`config.mk`:
```
export PLATFORM = asap7
export DESIGN_NAME = button_debouncer
export DESIGN_NICKNAME = d
export VERILOG_FILES = /design/src/rtl/debounce_pkg.sv /design/src/rtl/debounce_channel.sv /design/src/rtl/button_debouncer.sv
export SDC_FILE = /design/constraint.sdc
export NUM_CORES = 1
export LEC_CHECK = 0
export ABC_AREA = 0
export BUFFER_PORTS_ARGS = -buffer_cell BUFx4_ASAP7_75t_R
export CAP_MARGIN = 5
export CELL_PAD_IN_SITES_DETAIL_PLACEMENT = 2
export CELL_PAD_IN_SITES_GLOBAL_PLACEMENT = 2
export CORE_UTILIZATION = 40
export CORNER = BC
export DETAILED_ROUTE_END_ITERATION = 12
export PLACE_DENSITY_LB_ADDON = 0.2
export SLEW_MARGIN = 25
export SYNTH_ARGS = -nofsm -noshare
export SYNTH_HDL_FRONTEND = slang
export SYNTH_SLANG_ARGS = --single-unit
export TNS_END_PERCENT = 5
```
`constraint.sdc`:
```
# times in ps, capacitances in fF
create_clock -name clk -period 210 [get_ports clk]
set_input_delay 10.5 -clock clk [delete_from_list [all_inputs] [get_ports clk]]
set_output_delay 10.5 -clock clk [all_outputs]
set_load 0.5 [all_outputs]
```
`src/rtl/debounce_pkg.sv`:
```
// Shared definitions for the push-button debouncer: per-channel state
// encoding and the stability count for the 100 MHz board clock.
package debounce_pkg;

  typedef enum logic [1:0] {
    LOW_STABLE  = 2'd0,
    RISE_WAIT   = 2'd1,
    HIGH_STABLE = 2'd2,
    FALL_WAIT   = 2'd3
  } db_state_e;

  // 10 ms of stability at 100 MHz
  localparam int unsigned CNT_MAX_DEFAULT = 1_000_000;

endpackage

```
`src/rtl/debounce_channel.sv`:
```
// One debouncer channel: two-flop synchroniser, stability FSM with a
// saturating qualification counter, and registered level/pulse outputs.
//
// state       | meaning
// ------------+------------------------------------------------------
// LOW_STABLE  | accepted level 0, waiting for s2 to go high
// RISE_WAIT   | s2 high, counting stable cycles before accepting 1
// HIGH_STABLE | accepted level 1, waiting for s2 to go low
// FALL_WAIT   | s2 low, counting stable cycles before accepting 0
module debounce_channel
  import debounce_pkg::*;
#(
  parameter int unsigned CNT_MAX = CNT_MAX_DEFAULT,
  parameter int unsigned CW      = $clog2(CNT_MAX + 1)
) (
  input  logic clk,
  input  logic reset,
  input  logic btn_in,
  output logic btn_db,
  output logic press,
  output logic release_pulse
);

  localparam logic [CW-1:0] CNT_TC  = CW'(CNT_MAX);
  localparam logic [CW-1:0] CNT_ONE = CW'(1);

  logic            s1_q, s2_q;
  db_state_e       state_q, state_d;
  logic [CW-1:0]   cnt_q, cnt_d;
  logic            db_q, db_d;
  logic            press_q, press_d;
  logic            rel_q, rel_d;

  always_ff @(posedge clk or posedge reset) begin
    if (reset) begin
      s1_q <= 1'b0;
      s2_q <= 1'b0;
    end else begin
      s1_q <= btn_in;
      s2_q <= s1_q;
    end
  end

  always_ff @(posedge clk or posedge reset) begin
    if (reset) begin
      state_q <= LOW_STABLE;
      cnt_q   <= '0;
      db_q    <= 1'b0;
      press_q <= 1'b0;
      rel_q   <= 1'b0;
    end else begin
      state_q <= state_d;
      cnt_q   <= cnt_d;
      db_q    <= db_d;
      press_q <= press_d;
      rel_q   <= rel_d;
    end
  end

  // Any sample matching the accepted level aborts a wait; a new wait restarts at 1.
  always_comb begin
    state_d = state_q;
    cnt_d   = cnt_q;
    db_d    = db_q;
    press_d = 1'b0;
    rel_d   = 1'b0;
    case (state_q)
      LOW_STABLE: begin
        if (s2_q) begin
          state_d = RISE_WAIT;
          cnt_d   = CNT_ONE;
        end
      end
      RISE_WAIT: begin
        if (!s2_q) begin
          state_d = LOW_STABLE;
          cnt_d   = '0;
        end else if (cnt_q == CNT_TC) begin
          state_d = HIGH_STABLE;
          db_d    = 1'b1;
          press_d = 1'b1;
          cnt_d   = '0;
        end else begin
          cnt_d = cnt_q + CNT_ONE;
        end
      end
      HIGH_STABLE: begin
        if (!s2_q) begin
          state_d = FALL_WAIT;
          cnt_d   = CNT_ONE;
        end
      end
      FALL_WAIT: begin
        if (s2_q) begin
          state_d = HIGH_STABLE;
          cnt_d   = '0;
        end else if (cnt_q == CNT_TC) begin
          state_d = LOW_STABLE;
          db_d    = 1'b0;
          rel_d   = 1'b1;
          cnt_d   = '0;
        end else begin
          cnt_d = cnt_q + CNT_ONE;
        end
      end
      default: begin
        state_d = LOW_STABLE;
        cnt_d   = '0;
        db_d    = 1'b0;
      end
    endcase
  end

  assign btn_db        = db_q;
  assign press         = press_q;
  assign release_pulse = rel_q;

endmodule

```
`src/rtl/button_debouncer.sv`:
```
// Multi-channel push-button debouncer; each channel is an independent
// debounce_channel producing a clean level plus press/release pulses.
module button_debouncer
  import debounce_pkg::*;
#(
  parameter int unsigned N       = 4,
  parameter int unsigned CNT_MAX = CNT_MAX_DEFAULT,
  parameter int unsigned CW      = $clog2(CNT_MAX + 1)
) (
  input  logic         clk,
  input  logic         reset,
  input  logic [N-1:0] btn_in,
  output logic [N-1:0] btn_db,
  output logic [N-1:0] press,
  // "release" is a reserved word, hence the suffix
  output logic [N-1:0] release_pulse
);

  for (genvar i = 0; i < N; i++) begin : g_ch
    debounce_channel #(
      .CNT_MAX (CNT_MAX),
      .CW      (CW)
    ) u_ch (
      .clk           (clk),
      .reset         (reset),
      .btn_in        (btn_in[i]),
      .btn_db        (btn_db[i]),
      .press         (press[i]),
      .release_pulse (release_pulse[i])
    );
  end

endmodule

```
==> flow_metrics.env, run 1 <==
export IMPL_cts_inserted_buffers=9
export IMPL_worst_setup_path_type="reg -> reg"
export IMPL_cap_violations=0
export IMPL_setup_slack_ps=-0.322
export IMPL_synth_top_area_cell="DFFASRHQNx1"
export IMPL_synth_ff_type="DFFASRHQNx1"
export IMPL_root_buffer="BUFx4"
export IMPL_placed_cell_area_sq_um=99.8
export IMPL_dp_slack_ps=-4.70
export IMPL_rsz0062_at_grt="true"
export IMPL_hold_class="in -> async"
export IMPL_power_share_clock=0.402
export IMPL_holdWs_ps=4.67
export IMPL_cts_sinks=108
export IMPL_outcome="finished with violations"
export IMPL_synth_most_common_cell="DFFASRHQNx1"
export IMPL_drt_first_pass_iters=2
export IMPL_swShare=0.346
export IMPL_nets=783
export IMPL_place_congestion=0.547
export IMPL_via_per_inst=6.70
export IMPL_grt_pass1_wl_mm=2.90
export IMPL_dp_hpwl_mm=1.29
export IMPL_finalSetupViolations=1
export IMPL_leakage_nw=54.7
export IMPL_final_area_sq_um=103
export IMPL_crit_start="g_ch[3].u_ch.cnt_q[7]"
export IMPL_routedWlPerCell_um=1.96
export IMPL_io_buffers=17
export IMPL_grt_max_degree=57
export IMPL_synth_commonest_cells="DFFASRHQNx1, INVx1, OAI21x1, BUFx2, OA21x2"
export IMPL_crit_chain="OR5x1, OR5x1, OR4x1, XOR2x2, AND2x2"
export IMPL_fillCellCount=1373
export IMPL_antenna_left=0
export IMPL_drc=0
export IMPL_yosysWarningCount=1
export IMPL_drt_total_wl_mm=1.74
export IMPL_die_height_um=16.6
export IMPL_via_count=5952
export IMPL_tightest_slew_ps=100
export IMPL_overflow=0
export IMPL_grt_util_all_layers=0.0783
export IMPL_synth_area_leaders="DFFASRHQNx1, OAI21x1, OA21x2"
export IMPL_area_growth_pct=20.7
export IMPL_max_stage_delay_ps=47
export IMPL_utilization=0.495
export IMPL_dr_first_iter_drc_count=124
export IMPL_ir_worst_vdd_uv=3530
export IMPL_yosys_area_top_type_share=0.478
export IMPL_maxSlewViolCount=0
export IMPL_grt_pass1_vias=6043
export IMPL_worst_ep_required_time_ps=248
export IMPL_fin_skew_ps=5.23
export IMPL_ys_ff_latch=108
export IMPL_initial_utilization=0.410
export IMPL_path_common_cell="OR5x1"
export IMPL_die_area_sq_um=277
export IMPL_clk_path_buf_depth=2
export IMPL_slew_headroom=0.687
export IMPL_worst_path_max_fanout=4
export IMPL_rows=53
export IMPL_internal_power_uw=754
export IMPL_final_cells=888
export IMPL_synthCells=574
export IMPL_cts_max_level=3
export IMPL_place_inst=851
export IMPL_async_flop_share=1.00
export IMPL_violations="negative setup slack"
export IMPL_crit_path_end_kind="flip-flop"
export IMPL_synthDistinctLibCells=35
export IMPL_cts_tree="built"
export IMPL_io_pins=18
export IMPL_cellPowerDensity_nw_per_um2=11200
export IMPL_die_w_um=16.6
export IMPL_syn_area_sq_um=85.6
export IMPL_hold_viol=0
export IMPL_antenna_cells=0
export IMPL_fmax_ghz=4.75
export IMPL_netSwitchingPower_uw=399
export IMPL_avgSynthCellArea_sq_um=0.149
export IMPL_period_share=1.00
export IMPL_p_seq_frac=0.427
export IMPL_clk_pin_slew_ps=27
export IMPL_insertion_delay_ps=53
export IMPL_coreArea_sq_um=209
export IMPL_arrival_ps=248
export IMPL_min_period_ps=210
export IMPL_combPwrFrac=0.171
export IMPL_yosysSeqAreaShare=0.478
export IMPL_worst_path_max_delay_cell="DFFASRHQNx1"
export IMPL_drive_above_1_share=0.335
export IMPL_reg2reg_from="g_ch[3].u_ch.cnt_q[7]"
export IMPL_worstSetupStartpointType="flip-flop"
[state kept, by name, summed over array words and instances (netlist names)]
| name | flops |
|---|---|
| g_ch.u_ch.cnt_q | 80 |
| g_ch.u_ch.s2_q | 4 |
| g_ch.u_ch.state_q | 8 |
| g_ch.u_ch.press | 4 |
| g_ch.u_ch.release_pulse | 4 |
| g_ch.u_ch.s1_q | 4 |
| g_ch.u_ch.btn_db | 4 |
[layer usage]
| layer | global-route usage | wire length (um) | part of all wire |
|---|---|---|---|
| M7 | 0 | 0 | 0 |
| M2 | 0.172 | 689 | 0.40 |
| M5 | 0.0176 | 27 | 0.015 |
| M6 | 0 | 0 | 0 |
| M3 | 0.176 | 959 | 0.55 |
| M4 | 0.0122 | 67 | 0.038 |
[power by group through the flow]
stage               clock (mW)  sequential (mW)  combinational [mW]
floorplan                    0            0.511               0.152
global placement             0            0.507               0.186
detailed placement           0            0.508               0.189
CTS                      0.472            0.493               0.197
global route             0.491            0.494               0.208
finish                   0.464            0.492               0.197
[path summary, 6_finish.rpt]
| check | cells after the start | slack [ps] | end |
|---|---|---|---|
| max in group asynchronous | 5 | 167 | g_ch[3].u_ch.cnt_q[14] |
| worst min-delay path | 5 | 5 | g_ch[2].u_ch.cnt_q[4] |
| worst max-delay path | 5 | -0.3 | g_ch[3].u_ch.cnt_q[18] |
| min in group clk | 5 | 9 | g_ch[1].u_ch.s1_q |
| worst min register to register | 1 | 29 | g_ch[1].u_ch.s2_q |
| worst max register to register | 5 | -0.3 | g_ch[3].u_ch.cnt_q[18] |
[critical path: cells and delay by family (launching register included)]
family        cells  cell delay [ps]
flops             1               47
xor+xnor          1               28
simple gates      4              123
[layout make-up]
class	instances	area, sq um	share of cell area
Timing Repair Buffer	125	11.1	0.108
Sequential cell	108	40.9	0.396
Tap cell	106	3.09	0.0299
Multi-Input combinational cell	358	38.6	0.374
Clock buffer	12	1.50	0.0145
Inverter	67	2.95	0.0285
Clock inverter	4	0.365	0.00353
Tie cell	108	4.72	0.0457
[timing repair]
action | in CTS | in global routing
setup buffers | 1 | 2
setup endpoints to repair | 12 | 12
gates resized for setup | 3 | 3
pin swaps | 2 | 5
endpoints found under the hold margin | 112 | 0
hold buffers | 18 | 0
[logic make-up after synthesis]
group | after synthesis | share of synthesized area
AND/OR/NAND/NOR | 202 | 0.227
AO/OA/AOI/OAI | 129 | 0.173
flip-flops | 108 | 0.478
buffers and inverters | 107 | 0.0710
XOR/XNOR | 27 | 0.0507
other | 1 | 0.000511
[cell usage in the layout, fill, tap and decap left out, drive strengths merged, types with 3 or more instances in the layout]
| cell type | n |
|---|---|
| OR2 | 17 |
| AO211 | 3 |
| OR4 | 30 |
| AO32 | 3 |
| NOR2 | 19 |
| XOR2 | 13 |
| AND3 | 29 |
| NOR3 | 4 |
| NAND2 | 22 |
| AND5 | 9 |
| OA211 | 18 |
| OA21 | 32 |
| OR3 | 26 |
| AO21 | 20 |
| AOI21 | 6 |
| AND4 | 15 |
| OAI21 | 39 |
| AND2 | 16 |
| DFFASRHQN | 108 |
| TIEHI | 108 |
| OR5 | 13 |
| XNOR2 | 14 |
| INV | 71 |
| BUF | 137 |
[metrics by stage]
stage / power (mW) / TNS (ps)
after global placement: 0.694 / 0
final: 1.15 / -0.322
after detailed placement: 0.697 / -20.4
after global routing: 1.19 / -5.44
after CTS: 1.16 / -3.59
after floorplan: 0.663 / -197
Power figures use the tool's default switching activity.
==> run 2, diff against run 1 <==
--- a/config.mk
+++ b/config.mk
@@ -10,7 +10,7 @@
 export CAP_MARGIN = 5
 export CELL_PAD_IN_SITES_DETAIL_PLACEMENT = 2
 export CELL_PAD_IN_SITES_GLOBAL_PLACEMENT = 2
-export CORE_UTILIZATION = 40
+export CORE_UTILIZATION = 25
 export CORNER = BC
 export DETAILED_ROUTE_END_ITERATION = 12
 export PLACE_DENSITY_LB_ADDON = 0.2
==> flow_metrics.env, run 2 (synthesis gave the netlist of run 1 again) <==
export IMPL_outcome="finished with violations"
export IMPL_violations="negative setup slack"
export IMPL_worst_path_max_delay_cell="DFFASRHQNx1"
export IMPL_grt_max_degree=74
export IMPL_drc=0
export IMPL_antenna_left=0
export IMPL_clk_pin_slew_ps=24
export IMPL_cts_tree="built"
export IMPL_die_height_um=20.5
export IMPL_grt_util_all_layers=0.0561
export IMPL_tightest_slew_ps=212
export IMPL_worst_setup_path_type="reg -> reg"
export IMPL_crit_buf_inv=0
export IMPL_cap_violations=0
export IMPL_crit_chain="OR5x1, OR5x1, OR4x1, XOR2x2, AND2x2"
export IMPL_fmax_ghz=4.70
export IMPL_internal_power_uw=739
export IMPL_initial_utilization=0.252
export IMPL_worst_path_max_fanout=4
export IMPL_dp_hpwl_mm=1.34
export IMPL_via_count=5885
export IMPL_netSwitchingPower_uw=392
export IMPL_via_per_inst=6.37
export IMPL_reg_top3="g_ch.u_ch.cnt_q (80), g_ch.u_ch.state_q (8)"
export IMPL_cts_sinks=108
export IMPL_rsz0062_at_grt="true"
export IMPL_crit_family="simple AND/OR/NAND/NOR gates"
export IMPL_place_congestion=0.547
export IMPL_dr_first_iter_drc_count=117
export IMPL_root_buffer="BUFx4"
export IMPL_dp_slack_ps=-6.00
export IMPL_min_period_ps=213
export IMPL_hold_viol=0
export IMPL_drt_first_pass_iters=2
export IMPL_power_share_clock=0.388
export IMPL_clk_path_buf_depth=2
export IMPL_combPwrFrac=0.177
export IMPL_finalSetupViolations=1
export IMPL_drive_above_1_share=0.336
export IMPL_hold_class="in -> reg"
export IMPL_nets=789
export IMPL_io_buffers=17
export IMPL_max_stage_delay_ps=45
export IMPL_area_growth_pct=22.2
export IMPL_grt_pass1_vias=6143
export IMPL_swShare=0.346
export IMPL_final_cell_mix="DFFASRHQNx1, TIEHIx1, BUFx3"
export IMPL_arrival_ps=252
export IMPL_cts_inserted_buffers=9
export IMPL_routedWlPerCell_um=1.96
export IMPL_p_seq_frac=0.435
export IMPL_coreArea_sq_um=339
export IMPL_rows=68
export IMPL_insertion_delay_ps=53
export IMPL_crit_path_end_kind="flip-flop"
export IMPL_path_common_cell="OR5x1"
export IMPL_top_register="g_ch.u_ch.cnt_q"
export IMPL_worst_ep_required_time_ps=249
export IMPL_worstSetupStartpointType="flip-flop"
export IMPL_die_w_um=20.5
export IMPL_period_share=1.01
export IMPL_fin_skew_ps=5.08
export IMPL_drt_total_wl_mm=1.81
export IMPL_maxSlewViolCount=0
export IMPL_grt_pass1_wl_mm=3.03
export IMPL_setup_slack_ps=-2.93
export IMPL_cts_max_level=3
export IMPL_ir_worst_vdd_uv=3010
export IMPL_overflow=0
export IMPL_io_pins=18
export IMPL_leakage_nw=55.3
export IMPL_place_inst=888
export IMPL_final_cells=924
export IMPL_antenna_cells=0
export IMPL_cellPowerDensity_nw_per_um2=10800
export IMPL_slew_headroom=0.337
export IMPL_die_area_sq_um=420
export IMPL_largest_register_ffs=80
-- run 2: power groups by stage --
stage	Combinational, mW	Clock, mW	Sequential, mW
after floorplan	0.152	0	0.511
after global placement	0.190	0	0.508
after detailed placement	0.193	0	0.508
after CTS	0.201	0.455	0.493
after global routing	0.212	0.478	0.494
final	0.200	0.439	0.492
-- run 2: metal layers --
metal | GRT usage | wire length, um
M3 | 0.118 | 935
M4 | 0.0122 | 64
M6 | 0 | 0
M7 | 0 | 0
M2 | 0.126 | 782
M5 | 0.0154 | 31
-- run 2: repair_timing --
item / CTS / global route
setup buffers: 1 / 0
endpoints found under the setup margin: 3 / 9
hold buffers: 18 / 1
resized for setup: 0 / 2
pin swaps: 3 / 4
endpoints found under the hold margin: 112 / 1
-- run 2: through the flow --
step	cell area (sq um)	hold slack [ps]	setup TNS [ps]	util	power (mW)
global route	105	4.37	-27.4	0.308	1.18
global placement	101	16.8	-3.79	0.299	0.698
detailed placement	101	16.8	-6.00	0.299	0.701
CTS	104	4.37	-3.95	0.308	1.15
finish	105	7.97	-2.93	0.308	1.13
floorplan	90.3	0.528	-197	-	0.663
-- run 2: final timing paths --
| kind | slack [ps] | startpoint | cells after the start | to |
|---|---|---|---|---|
| worst min register to register | 32 | g_ch[0].u_ch.s1_q | 1 | g_ch[0].u_ch.s2_q |
| worst max register to register | -3 | g_ch[3].u_ch.cnt_q[7] | 5 | g_ch[3].u_ch.cnt_q[18] |
| worst min-delay path | 8 | btn_in[0] | 5 | g_ch[0].u_ch.s1_q |
| min in group asynchronous | 9 | reset | 6 | g_ch[0].u_ch.cnt_q[17] |
| max in group asynchronous | 129 | reset | 6 | g_ch[2].u_ch.cnt_q[2] |
| worst max-delay path | -3 | g_ch[3].u_ch.cnt_q[7] | 5 | g_ch[3].u_ch.cnt_q[18] |
-- run 2: tightest hold or removal path, stage by stage --
cell,delay [ps]
BUFx2,11
BUFx2,12
BUFx2,12
BUFx4,17
BUFx2,13
-- run 2: final cells by class --
cell class	count	area [sq um]
fillers	1820	234
flip-flops and latches	108	40.9
multi-input cells	358	38.6
repair buffers	131	11.7
tie cells	108	4.72
well taps	136	3.97
inverters	67	2.95
clock buffers	13	1.47
clock inverters	3	0.233
